===== src/rtl/register_bank_pkg.sv =====
// Shared types and defaults for the register bank and its transfer FSM.
// Also imported by the top level and LED logic for bank geometry.
package register_bank_pkg;

  localparam int DEF_WIDTH    = 16;
  localparam int DEF_NUM_REGS = 4;

  typedef enum logic [1:0] {
    IDLE,
    DRIVE,
    LOAD
  } xfer_state_e;

  // Highest priority first: xfer > latch > inc > dec
  localparam int PRIO_XFER  = 0;
  localparam int PRIO_LATCH = 1;
  localparam int PRIO_INC   = 2;
  localparam int PRIO_DEC   = 3;

  typedef enum logic [2:0] {
    OP_NONE,
    OP_XFER,
    OP_LATCH,
    OP_INC,
    OP_DEC
  } op_e;

endpackage


===== src/rtl/bus_xfer_fsm.sv =====
// Two-cycle register-to-register transfer sequencer.
// Latches src/dst on start and walks IDLE -> DRIVE -> LOAD -> IDLE.
module bus_xfer_fsm
  import register_bank_pkg::*;
#(
  parameter int ADDR_W = 2
) (
  input  logic              clk,
  input  logic              reset,
  input  logic              start_i,
  input  logic [ADDR_W-1:0] src_i,
  input  logic [ADDR_W-1:0] dst_i,
  output logic [ADDR_W-1:0] src_o,
  output logic [ADDR_W-1:0] dst_o,
  output logic              busy_o,
  output logic              done_o,
  output logic              load_o
);

  xfer_state_e       state_q, state_d;
  logic [ADDR_W-1:0] src_q, dst_q;

  always_ff @(posedge clk) begin
    if (reset) begin
      state_q <= IDLE;
      src_q   <= '0;
      dst_q   <= '0;
    end else begin
      state_q <= state_d;
      if (state_q == IDLE && start_i) begin
        src_q <= src_i;
        dst_q <= dst_i;
      end
    end
  end

  always_comb begin
    state_d = state_q;
    unique case (state_q)
      IDLE:    if (start_i) state_d = DRIVE;
      DRIVE:   state_d = LOAD;
      LOAD:    state_d = IDLE;
      default: state_d = IDLE;
    endcase
  end

  always_comb begin
    busy_o = (state_q != IDLE);
    done_o = (state_q == LOAD);
    load_o = (state_q == LOAD);
  end

  assign src_o = src_q;
  assign dst_o = dst_q;

endmodule


===== src/rtl/register_bank.sv =====
// Bank of NUM_REGS registers sharing one bus: load, drive, inc/dec,
// plus a sequenced register-to-register transfer over the bus.
module register_bank
  import register_bank_pkg::*;
#(
  parameter int               WIDTH     = DEF_WIDTH,
  parameter int               NUM_REGS  = DEF_NUM_REGS,
  parameter int               ADDR_W    = $clog2(NUM_REGS),
  parameter logic [WIDTH-1:0] RESET_VAL = '0
) (
  input  logic              clk,
  input  logic              reset,
  input  logic              latch,
  input  logic              enable,
  input  logic              inc,
  input  logic              dec,
  input  logic [ADDR_W-1:0] wr_sel,
  input  logic [ADDR_W-1:0] rd_sel,
  input  logic              xfer_start,
  input  logic [WIDTH-1:0]  bus_in,
  output logic [WIDTH-1:0]  bus_out,
  output logic              bus_oe,
  output logic [WIDTH-1:0]  reg_out,
  output logic              busy,
  output logic              done
);

  localparam logic [ADDR_W:0] SEL_LIM = (ADDR_W+1)'(NUM_REGS);

  logic [WIDTH-1:0]  reg_q [NUM_REGS];
  logic [WIDTH-1:0]  rd_val, src_val;
  logic [ADDR_W-1:0] x_src, x_dst;
  logic              rd_ok, wr_ok, start_ok;
  logic              f_busy, f_done, f_load;
  op_e               op;

  assign rd_ok = ({1'b0, rd_sel} < SEL_LIM);
  assign wr_ok = ({1'b0, wr_sel} < SEL_LIM);

  always_comb begin
    op = OP_NONE;
    priority case (1'b1)
      xfer_start: op = OP_XFER;
      latch:      op = OP_LATCH;
      inc:        op = OP_INC;
      dec:        op = OP_DEC;
      default:    op = OP_NONE;
    endcase
  end

  // Out-of-range endpoints make the whole transfer a no-op
  assign start_ok = !f_busy && (op == OP_XFER) && rd_ok && wr_ok;

  bus_xfer_fsm #(
    .ADDR_W(ADDR_W)
  ) u_fsm (
    .clk    (clk),
    .reset  (reset),
    .start_i(start_ok),
    .src_i  (rd_sel),
    .dst_i  (wr_sel),
    .src_o  (x_src),
    .dst_o  (x_dst),
    .busy_o (f_busy),
    .done_o (f_done),
    .load_o (f_load)
  );

  always_comb begin
    rd_val  = '0;
    src_val = '0;
    for (int i = 0; i < NUM_REGS; i++) begin
      if (rd_sel == ADDR_W'(i)) rd_val = reg_q[i];
      if (x_src == ADDR_W'(i)) src_val = reg_q[i];
    end
  end

  always_ff @(posedge clk) begin
    if (reset) begin
      for (int i = 0; i < NUM_REGS; i++) reg_q[i] <= RESET_VAL;
    end else if (f_load) begin
      for (int i = 0; i < NUM_REGS; i++)
        if (x_dst == ADDR_W'(i)) reg_q[i] <= src_val;
    end else if (!f_busy && wr_ok) begin
      for (int i = 0; i < NUM_REGS; i++) begin
        if (wr_sel == ADDR_W'(i)) begin
          unique case (op)
            OP_LATCH: reg_q[i] <= bus_in;
            OP_INC:   reg_q[i] <= reg_q[i] + WIDTH'(1);
            OP_DEC:   reg_q[i] <= reg_q[i] - WIDTH'(1);
            default:  ;
          endcase
        end
      end
    end
  end

  // Reset forces the bus quiet and hides a transfer being aborted
  always_comb begin
    busy    = f_busy && !reset;
    done    = f_done && !reset;
    reg_out = rd_val;
    bus_oe  = !reset && (f_busy || enable);
    bus_out = '0;
    if (!reset) begin
      if (f_busy)      bus_out = src_val;
      else if (enable) bus_out = rd_val;
    end
  end

endmodule


===== config.mk =====
export PLATFORM = ihp-sg13g2
export DESIGN_NAME = register_bank
export DESIGN_NICKNAME = d
export VERILOG_FILES = /design/src/rtl/register_bank_pkg.sv /design/src/rtl/bus_xfer_fsm.sv /design/src/rtl/register_bank.sv
export SDC_FILE = /design/constraint.sdc
export NUM_CORES = 1
export LEC_CHECK = 0
export ABC_AREA = 1
export BUFFER_PORTS_ARGS = -buffer_cell sg13g2_buf_2
export CAP_MARGIN = 10
export CORE_ASPECT_RATIO = 1.25
export CORE_MARGIN = 20
export CORE_UTILIZATION = 40
export DETAILED_ROUTE_END_ITERATION = 10
export GPL_TIMING_DRIVEN = 0
export SKIP_CTS_REPAIR_TIMING = 1
export SYNTH_ARGS = -nofsm -noshare
export SYNTH_HDL_FRONTEND = slang
export SYNTH_SLANG_ARGS = --single-unit

===== constraint.sdc =====
create_clock -name clk -period 2.1 [get_ports clk]
set_input_delay 0.105 -clock clk [delete_from_list [all_inputs] [get_ports clk]]
set_output_delay 0.105 -clock clk [all_outputs]
set_load 0.02 [all_outputs]

# Word-level counts from Yosys, hierarchy flattened
# Memory sizes are Yosys's and may differ from the RTL's.
# Cells that the tools add are included.
# totals
n_memories,1
ram_bits,64
elab_cells,175
ff_bits,6
output_inout_bits,35
inputBits,27
# op_classes
n_addsub,8
eq_ne,19
n_bitwise,16
n_reduce_logical,14
mux,114
# mem_list
name,depth,word_bits,read_ports,rd_ports_with_merged_regs,wr,line_no,text
reg_q,4,16,4,0,4,register_bank.sv:30,logic [WIDTH-1:0] reg_q [NUM_REGS];
# op_table
cell,n
$mux W16,27
$mux W1,81
$add A16 B1 Y16 const B,4
$sub A16 B1 Y16 const B,4
$eq A2 B2 Y1 const B,9
$or A1 B1 Y1,16
$mux W3,4
$eq A2 B1 Y1 const B,5
$logic_not A2 Y1,5
$eq A3 B2 Y1 const B,2
$logic_and A1 B1 Y1,5
$pmux W2 S2,1
$eq A3 B1 Y1 const B,1
$eq A3 B3 Y1 const B,1
$logic_not A1 Y1,2
$mux W2,1
$ne A2 B2 Y1 const B,1
$reduce_bool A2 Y1,1
$logic_or A1 B1 Y1,1

# Longest topological paths before layout
# Gate-level depths: netlist (run 1).
# depth
depth_word,14
mapped_depth,32
ltp_nobuf,31

# Modules after synthesis
# From an unflattened synthesis (run 1), not the netlist that was laid out.
# hier_totals
cells_unflattened,1193
hier_area_um2,13094.6
# by_module_without_submodules
mod,area_per_inst_um2,seq_area_each_um2,cells_each,instances
register_bank,12561.1,3135.3,1157,1
bus_xfer_fsm,533.4,293.9,36,1

# Worst setup path before layout (run 1)
# OpenSTA, ideal clock, no wires.
# synth_path
path_kind,register to register
startpoint,memory reg_q[1][0] (netlist name)
endpoint,memory reg_q[1][15] (netlist name)
required_time_ns,1.973
t_arrival_ns,1.995
synth_period_minus_slack_ns,2.122
setup_ns,0.127
n_path_buf,1
stages_incl_launch_ff,28
slack_ns,-0.022
path_cell_list,dfrbpq_1 buf_8 nand2_2 nor3_2 nand2_2 nor2_1 inv_4 nor2_1 inv_4 nor2_1 inv_4 nor2_2 inv_2 nor2_2 inv_2 nor2_1 inv_2 nor2_1 inv_4 nor2_1 inv_4 nor2_2 inv_4 nor2_1 inv_2 a221oi_1 o21ai_1 o21ai_1
# synth_rtl
element,line_no
from (decl),register_bank.sv:30

==> results of run 1 <==
path summary, 6_finish.rpt:
| kind | to | depth (start not counted) |
|---|---|---|
| min | u_fsm.dst_o[1]$_SDFFE_PP0P_ | 3 |
| max reg2reg | reg_q[3][14]$_DFFE_PP_ | 25 |
| min reg2reg | u_fsm.state_q[1]$_SDFFE_PP0P_ | 1 |
| max | reg_q[3][14]$_DFFE_PP_ | 25 |
worst register-to-register path, stage by stage (launching register included):
cell,delay (ns)
dfrbpq_1,0.19
buf_8,0.08
buf_8,0.06
nand2_2,0.06
nor2_2,0.09
inv_2,0.05
nor2_2,0.08
nand2_2,0.08
nor2_2,0.09
inv_2,0.04
nor2_2,0.10
inv_2,0.05
nor3_2,0.14
nand2_2,0.08
nor2_2,0.11
inv_2,0.05
nor2_2,0.07
inv_2,0.04
nor2_2,0.08
inv_2,0.04
nor2_2,0.08
buf_1,0.10
xnor2_1,0.06
a22oi_1,0.09
a21oi_1,0.09
nand3b_1,0.11
power by group:
part	internal, mW	switching [mW]
clock network	1.16	0.523
logic	0.358	0.625
registers	1.92	0.0632
total	3.43	1.21
final cells by class:
cell class,count,area (µm²)
Tie cell,70,508
Inverter,196,1290
Clock buffer,17,749
Fill cell,2054,16200
Multi-Input combinational cell,813,7690
Timing Repair Buffer,186,1600
Buffer,92,1190
Clock inverter,10,54.4
Sequential cell,70,3440
logic make-up after synthesis:
family	after synthesis	synth area share
AOI/OAI and AO/OA	306	0.231
buffers and inverters	288	0.182
other	1	0.000541
and+or+nand+nor	486	0.308
DFF	70	0.256
xor gates and xnor gates	21	0.0227
sequential cells by signal, summed over array words and instances, names as in the netlist:
signal	cells
reg_q	64
u_fsm.dst_o	2
u_fsm.src_o	2
u_fsm.state_q	2
routing by layer:
layer | global-route usage | wire, µm | vias to the layer above
Metal2 | 0.271 | 19400 | 4058
Metal1 | - | - | 4399
Metal5 | 0 | 122 | -
Metal3 | 0.163 | 17600 | 557
Metal4 | 0.0165 | 5250 | 22
per-stage QoR:
| stage | setup slack (ns) | area [µm²] | hold WS [ns] |
|---|---|---|---|
| after floorplan | 0.0138 | 13900 | 0.241 |
| after global placement | -0.157 | 14500 | 0.292 |
| after detailed placement | -0.578 | 14800 | 0.295 |
| after CTS | -0.615 | 15600 | -0.0254 |
| after global routing | -0.285 | 16500 | 0.00135 |
| final | -0.136 | 16500 | 0.0205 |
cell usage in the layout (no fill, tap or decap), drive strengths merged:
cell / count
xnor2: 20
dlygate4sd3: 1
buf: 294
dfrbpq: 70
a22oi: 100
nor2: 156
nand2b: 8
nand4: 9
a21oi: 75
nand3b: 10
nor2b: 9
nand2: 189
tiehi: 70
o21ai: 103
and2: 5
a221oi: 22
a21o: 6
and3: 10
inv: 206
nor3: 10
nand3: 80
xor2: 1
==> flow_summary_export.csv, run 1 <==
group,metric,value,unit
outcome,status,"complete, but fails checks",
outcome,violations,"fanout limit, setup timing",
worst_setup_path,slowest_stage,"dfrbpq_1",
min_path,min-delay-start,"wr_sel[1]",
grt,grt_usage,0.109,
clocking,cts_sinks,70,
clocking,clkTransAtPathRegs,0.03,ns
placement,globalplace.congestion,0.546,
floorplan,initial_core_util,0.410,
placement,detailed_place_hpwl,34300,µm
sta,period_share,1.06,
yosys,synth_flop_cell,"dfrbpq_1",
sta,finalHoldViolations,0,
sta,clock_skew,0.0118,ns
yosys,synth_cell_type_count,34,
pwr,leakage,1090,nW
yosys,syn_inst,1172,
sta,worstMarginPinSlew,0.504,ns
worst_setup_path,worstSetupEndpointType,"flip-flop",
sta,drv_fanout,1,
clocking,cts_tree,"built",
worst_setup_path,critPathBufInv,9,
yosys,yosysTopAreaCell,"dfrbpq_1",
route,wl,42300,µm
cells_and_area,num_antenna_cells,0,
grt,grt_pass1_vias,8034,
cells_and_area,fin_nets,1473,
yosys,netlist_area,13400,µm²
grt,grt_remaining_overflow,0,
cells_and_area,fin_cells,1454,
placement,io_buffers,60,
cells_and_area,drive_above_1_share,0.229,
worst_setup_path,crit_type,"reg -> reg",
worst_setup_path,path_max_fanout,3,
sta,slew_violations,0,
route,postRouteAntennaNets,0,
flow_run,max_cap_violations,0,
yosys,yosys-top-cells-count,"175 x nand2_1, 132 x inv_1, 108 x nor2_1",
worst_setup_path,cpLargestDelayFamily,"simple AND/OR/NAND/NOR gates",
worst_setup_path,regToRegStartpoint,"reg_q[3][1]$_DFFE_PP_",
yosys,synth.avg_cell_area,11.4,µm²
cells_and_area,area_growth,23.2,%
floorplan,fp.dieW,204,µm
sta,tns,-0.585,ns
clocking,cts.root.buffer_cell,"buf_8",
grt,grt_max_degree,17,
worst_setup_path,r2r_slack,-0.14,ns
yosys,synth_area_leaders,"dfrbpq_1 26%, nand2_1 9.5%, a22oi_1 8.1%, o21ai_1 7.0%, nor2_1 5.8%",
worst_setup_path,critPathRequiredTime,2.28,ns
floorplan,tap_cells,0,
yosys,synth_most_common_cell,"nand2_1",
sta,fin_crit,2.24,ns
worst_setup_path,startpoint,"reg_q[3][1]$_DFFE_PP_",
clocking,cts_buffer_depth,2,
floorplan,die_area,49900,µm²
yosys,ys_seq_area_frac,0.256,
placement,placed_cells,1347,
floorplan,io_pins,62,
pwr,power.total,4.65,mW
worst_setup_path,cp-start-kind,"flip-flop",
pwr,max-vdd-ir-drop,10.4,mV
route,via_count,9036,
floorplan,num_rows,53,
sta,setup_viol,13,
min_path,hold_path.class,"in -> reg",
worst_setup_path,slowest_delay,0.19,ns
sta,setup_ws,-0.136,ns
route,drcViolationCount,0,
clocking,clock_latency,0.31,ns
grt,antenna_found_initial,0,
yosys,synth_top_area_frac,0.256,
cells_and_area,final_util,0.505,
clocking,ctsHtreeMaxLevel,4,
worst_setup_path,cp_common_cell,"nor2_2",
clocking,cts-buffers-inserted,17,
sta,fmax,447,MHz
route,drt-initial-drc-count,782,
sta,relSlewSlack,0.799,
worst_setup_path,cp.arrival,2.41,ns
sta,rsz0062_at_grt,"yes",
yosys,ys.warnings.count,1,
route,drtPass1Iterations,4,
floorplan,core-area,32700,µm²
route,vias_per_cell,6.21,
grt,grt_pass1_wl,59200,µm
pwr,powerDensity,281,nW/µm²
yosys,ys_seq_elements,70,
route,wl_per_cell,29.1,µm
floorplan,die_y,245,µm
No activity file was read; power rests on OpenSTA's default activity.
==> run 2, diff against run 1 <==
--- a/config.mk
+++ b/config.mk
@@ -8,11 +8,11 @@
 export ABC_AREA = 1
 export BUFFER_PORTS_ARGS = -buffer_cell sg13g2_buf_2
 export CAP_MARGIN = 10
-export CORE_ASPECT_RATIO = 1.25
 export CORE_MARGIN = 20
 export CORE_UTILIZATION = 40
 export DETAILED_ROUTE_END_ITERATION = 10
 export GPL_TIMING_DRIVEN = 0
+export MAX_ROUTING_LAYER = Metal4
 export SKIP_CTS_REPAIR_TIMING = 1
 export SYNTH_ARGS = -nofsm -noshare
 export SYNTH_HDL_FRONTEND = slang
==> flow_summary_export.csv, run 2 (synthesis gave the netlist of run 1 again) <==
group,metric,value,unit
clocking,clock_latency,0.31,ns
min_path,hold_path.class,"in -> reg",
cells_and_area,num_antenna_cells,0,
floorplan,die_area,49800,µm²
worst_setup_path,rr_worst_depth,31,
sta,relSlewSlack,0.817,
sta,drv_fanout,1,
worst_setup_path,r2r_slack,-0.11,ns
sta,fmax,452,MHz
cells_and_area,final_cell_mix,"199 x buf_1, 165 x nand2_1, 131 x inv_1",
pwr,power.total,4.72,mW
worst_setup_path,cp.arrival,2.40,ns
placement,detailed_place_hpwl,34700,µm
clocking,cts_buffer_depth,2,
min_path,hold_end,"u_fsm.state_q[1]$_SDFFE_PP0P_",
grt,grt_pass1_wl,61300,µm
clocking,cts.root.buffer_cell,"buf_8",
outcome,violations,"fanout limit, setup timing",
sta,fin_crit,2.21,ns
placement,place_ws,-0.607,ns
clocking,clkTransAtPathRegs,0.03,ns
route,drt-initial-drc-count,849,
sta,setup_ws,-0.115,ns
cells_and_area,final_util,0.511,
worst_setup_path,worstSetupEndpointType,"flip-flop",
pwr,powerDensity,284,nW/µm²
flow_run,max_cap_violations,0,
clocking,ctsHtreeMaxLevel,4,
cells_and_area,largest_register_ffs,64,
clocking,cts_tree,"built",
floorplan,tap_cells,0,
route,route.metal3.wl,19100,µm
grt,grt_max_degree,17,
grt,grt_remaining_overflow,0,
pwr,leakage,1080,nW
pwr,max-vdd-ir-drop,12.7,mV
worst_setup_path,slowest_delay,0.21,ns
floorplan,initial_core_util,0.413,
grt,antenna_found_initial,0,
sta,clock_skew,0.0180,ns
placement,globalplace.congestion,0.701,
sta,rsz0062_at_grt,"yes",
clocking,cts-buffers-inserted,17,
placement,io_buffers,60,
worst_setup_path,critPathRequiredTime,2.28,ns
cells_and_area,drive_above_1_share,0.216,
route,routed-wl-metal4,5090,µm
min_path,min-delay-start,"reset",
cells_and_area,area_growth,23.9,%
floorplan,num_rows,47,
cells_and_area,layout_commonest_cell,"buf_1",
grt,grt_pass1_vias,8314,
sta,finalHoldViolations,0,
floorplan,die_y,223,µm
floorplan,io_pins,62,
worst_setup_path,regToRegStartpoint,"reg_q[0][0]$_DFFE_PP_",
cells_and_area,regMostFlops,"reg_q",
outcome,status,"complete, but fails checks",
floorplan,fp.dieW,223,µm
sta,period_share,1.05,
worst_setup_path,path_max_fanout,3,
min_path,hold_path_depth,2,
clocking,cts_sinks,70,
sta,worstMarginPinSlew,0.459,ns
cells_and_area,fin_nets,1499,
route,wl,43400,µm
route,wl_per_cell,29.4,µm
grt,grt_usage,0.156,
route,drtPass1Iterations,5,
route,postRouteAntennaNets,0,
sta,setup_viol,6,
worst_setup_path,slowest_stage,"dfrbpq_2",
worst_setup_path,cp_common_cell,"nor2_2",
sta,slew_violations,0,
worst_setup_path,r2r_end,"reg_q[0][15]$_DFFE_PP_",
route,metal2_length,19200,µm
route,via_count,9315,
route,vias_per_cell,6.29,
worst_setup_path,cp-start-kind,"flip-flop",
floorplan,core-area,32500,µm²
route,drcViolationCount,0,
worst_setup_path,crit_type,"reg -> reg",
## run 2: per-layer routing
metal / GRT usage / share of wire
Metal5: - / 0
Metal4: 0.0119 / 0.12
Metal3: 0.182 / 0.44
Metal2: 0.266 / 0.44
## run 2: how the worst max path moves through the flow
stage | startpoint | endpoint | depth (start not counted)
after CTS | u_fsm.state_q[1]$_SDFFE_PP0P_ | reg_q[0][6]$_DFFE_PP_ | 18
final | reg_q[0][0]$_DFFE_PP_ | reg_q[0][15]$_DFFE_PP_ | 31
after detailed placement | reset | reg_q[0][6]$_DFFE_PP_ | 19
after floorplan | reg_q[1][0]$_SDFFCE_PN0P_ | reg_q[1][15]$_SDFFCE_PN0P_ | 27
after global routing | reg_q[0][0]$_DFFE_PP_ | reg_q[0][15]$_DFFE_PP_ | 31
after global placement | reg_q[1][2]$_SDFFCE_PN0P_ | reg_q[1][15]$_SDFFCE_PN0P_ | 26
## run 2: worst max-delay path, delay by kind of cell (launching register included)
family	cells	cell delay, ns
AOI/OAI and AO/OA	3	0.18
xor gates and xnor gates	1	0.10
buffers and inverters	12	0.49
DFF	1	0.21
and+or+nand+nor	15	1.12
## run 2: metrics by stage
step / hold slack (ns) / instances / area (µm²) / TNS (ns)
2_1_floorplan: 0.241 / 1241 / 13900 / 0
4_1_cts: -0.0109 / 1374 / 15600 / -15.35
3_5_place_dp: 0.286 / 1347 / 14800 / -15.62
6_report: 0.0148 / 1480 / 16600 / -0.395
5_1_grt: 0.00194 / 1480 / 16600 / -2.14
3_3_place_gp: 0.292 / 1301 / 14500 / -0.414
## run 2: cell type report
type	instances	area, µm²
tie cells	70	508
plain buffers	90	1160
clock buffers	17	749
repair buffers	214	1720
flip-flops and latches	70	3440
multi-input cells	813	7690
fillers	2006	15900
inverters	196	1280
clock inverters	10	54.4
## run 2: report_power, final
part / switching (mW) / internal (mW)
logic: 0.654 / 0.384
clock network: 0.541 / 1.16
registers: 0.0669 / 1.92
==> run 3, diff against run 2 <==
--- a/config.mk
+++ b/config.mk
@@ -9,10 +9,11 @@
 export BUFFER_PORTS_ARGS = -buffer_cell sg13g2_buf_2
 export CAP_MARGIN = 10
 export CORE_MARGIN = 20
-export CORE_UTILIZATION = 40
+export CORE_UTILIZATION = 48
 export DETAILED_ROUTE_END_ITERATION = 10
 export GPL_TIMING_DRIVEN = 0
 export MAX_ROUTING_LAYER = Metal4
+export PLACE_DENSITY = 0.69
 export SKIP_CTS_REPAIR_TIMING = 1
 export SYNTH_ARGS = -nofsm -noshare
 export SYNTH_HDL_FRONTEND = slang
==> flow_summary_export.csv, run 3 (synthesis gave the netlist of run 1 again) <==
group,metric,value,unit
grt,grt_pass1_wl,61300,µm
grt,grt_max_degree,17,
cells_and_area,area_growth,26.5,%
floorplan,io_pins,62,
floorplan,core-area,27100,µm²
grt,antenna_found_initial,0,
flow_run,max_cap_violations,0,
floorplan,num_rows,43,
sta,relSlewSlack,0.822,
cells_and_area,final_cell_mix,"226 x buf_1, 163 x nand2_1, 131 x inv_1",
clocking,cts-buffers-inserted,17,
sta,fin_crit,2.29,ns
placement,placed_cells,1347,
cells_and_area,regMostFlops,"reg_q",
worst_setup_path,cp.arrival,2.47,ns
placement,globalplace.congestion,0.709,
clocking,clkTransAtPathRegs,0.03,ns
route,wl_per_cell,29.7,µm
cells_and_area,layout_commonest_cell,"buf_1",
worst_setup_path,path_max_fanout,4,
floorplan,die_y,207,µm
clocking,cts_sinks,70,
placement,io_buffers,60,
sta,rsz0062_at_grt,"yes",
clocking,cts_buffer_depth,2,
floorplan,fp.dieW,207,µm
grt,grt_pass1_vias,8428,
sta,setup_ws,-0.185,ns
outcome,violations,"fanout limit, setup timing",
sta,setup_viol,11,
route,vias_per_cell,6.43,
sta,period_share,1.09,
sta,fmax,438,MHz
min_path,hold_path.class,"in -> reg",
grt,grt_usage,0.183,
route,drcViolationCount,0,
clocking,clock_latency,0.32,ns
floorplan,die_area,42900,µm²
cells_and_area,largest_register_ffs,64,
clocking,ctsHtreeMaxLevel,4,
sta,clock_skew,0.0263,ns
floorplan,initial_core_util,0.495,
sta,finalHoldViolations,0,
cells_and_area,drive_above_1_share,0.219,
route,wl,45000,µm
sta,drv_fanout,1,
sta,worstMarginPinSlew,0.447,ns
route,drt-initial-drc-count,1127,
sta,slew_violations,0,
worst_setup_path,crit_type,"reg -> reg",
route,via_count,9739,
worst_setup_path,worstSetupEndpointType,"flip-flop",
pwr,max-vdd-ir-drop,11.2,mV
clocking,cts_tree,"built",
cells_and_area,nFillCells,1550,
clocking,cts.root.buffer_cell,"buf_8",
pwr,leakage,721,nW
cells_and_area,num_antenna_cells,0,
floorplan,tap_cells,0,
worst_setup_path,critPathRequiredTime,2.28,ns
route,drtPass1Iterations,5,
outcome,status,"complete, but fails checks",
grt,grt_remaining_overflow,0,
pwr,powerDensity,285,nW/µm²
cells_and_area,final_util,0.627,
placement,detailed_place_hpwl,34100,µm
cells_and_area,fin_cells,1514,
worst_setup_path,cp-start-kind,"flip-flop",
cells_and_area,fin_nets,1533,
route,postRouteAntennaNets,0,
run 3: changes by cell type in the layout (fill, tap and decap cells not counted), moves of 2 or more:
cell,delta
nor2_2,+4
nand2_1,-2
buf_4,-3
buf_1,+27
a21oi_1,-7
dlygate4sd3_1,+6
nand2_2,+2
nor2_1,-4
a21oi_2,+7
buf_2,+3
run 3: layout make-up:
class / count / area, µm² / area share
clock buffer: 17 / 749 / 0.0442
timing repair buffer: 248 / 2040 / 0.120
clock inverter: 10 / 54.4 / 0.00321
inverter: 196 / 1280 / 0.0757
tie: 70 / 508 / 0.0299
buffer: 90 / 1140 / 0.0672
sequential: 70 / 3440 / 0.203
multi-input combinational: 813 / 7750 / 0.457
run 3: worst paths after layout:
kind                                  from                       endpoint  slack [ns]  cells after the start
max                  reg_q[3][1]$_DFFE_PP_         reg_q[3][15]$_DFFE_PP_       -0.19                     24
min                              bus_in[6]          reg_q[0][6]$_DFFE_PP_        0.04                      3
max reg2reg          reg_q[3][1]$_DFFE_PP_         reg_q[3][15]$_DFFE_PP_       -0.19                     24
min reg2reg  u_fsm.state_q[0]$_SDFFE_PP0P_  u_fsm.state_q[1]$_SDFFE_PP0P_        0.30                      2
run 3: through the flow:
step | hold WS [ns] | instance area [µm²] | setup TNS, ns | power [mW] | worst slack [ns]
after floorplan | 0.241 | 13900 | 0 | 2.59 | 0.0138
after global placement | 0.290 | 14500 | -0.411 | 2.88 | -0.161
after detailed placement | 0.294 | 14800 | -11.14 | 2.92 | -0.617
after CTS | -0.0161 | 15600 | -11.16 | 4.63 | -0.621
after global routing | 0.00758 | 17000 | -3.90 | 5.00 | -0.325
final | 0.0381 | 17000 | -0.821 | 4.83 | -0.185
run 3: per-layer routing:
layer | global-route usage | share of wire | routed length, µm
Metal5 | - | 0 | 0
Metal4 | 0.0122 | 0.13 | 6020
Metal3 | 0.216 | 0.44 | 19900
Metal2 | 0.310 | 0.42 | 19100
run 3: critical path: stages (launching register included):
cell and delay [ns]:
dfrbpq_1 0.19, buf_8 0.08, nand2_2 0.06, nor2_2 0.09
inv_2 0.05, nor2_2 0.08, nand2_2 0.08, nor2_2 0.09
inv_2 0.04, nor2_2 0.09, inv_2 0.06, nor3_2 0.16
nand2_2 0.09, nor2_2 0.10, inv_1 0.06, nor2_2 0.08
inv_1 0.07, nor2_2 0.10, inv_2 0.05, nor2_2 0.09
inv_1 0.05, o21ai_1 0.08, a21oi_1 0.08, o21ai_1 0.12
nand3_1 0.11
run 3: report_power, final:
| group | internal (mW) | switching, mW |
|---|---|---|
| registers | 1.92 | 0.0659 |
| clock network | 1.16 | 0.552 |
| logic | 0.431 | 0.706 |
| total | 3.51 | 1.32 |
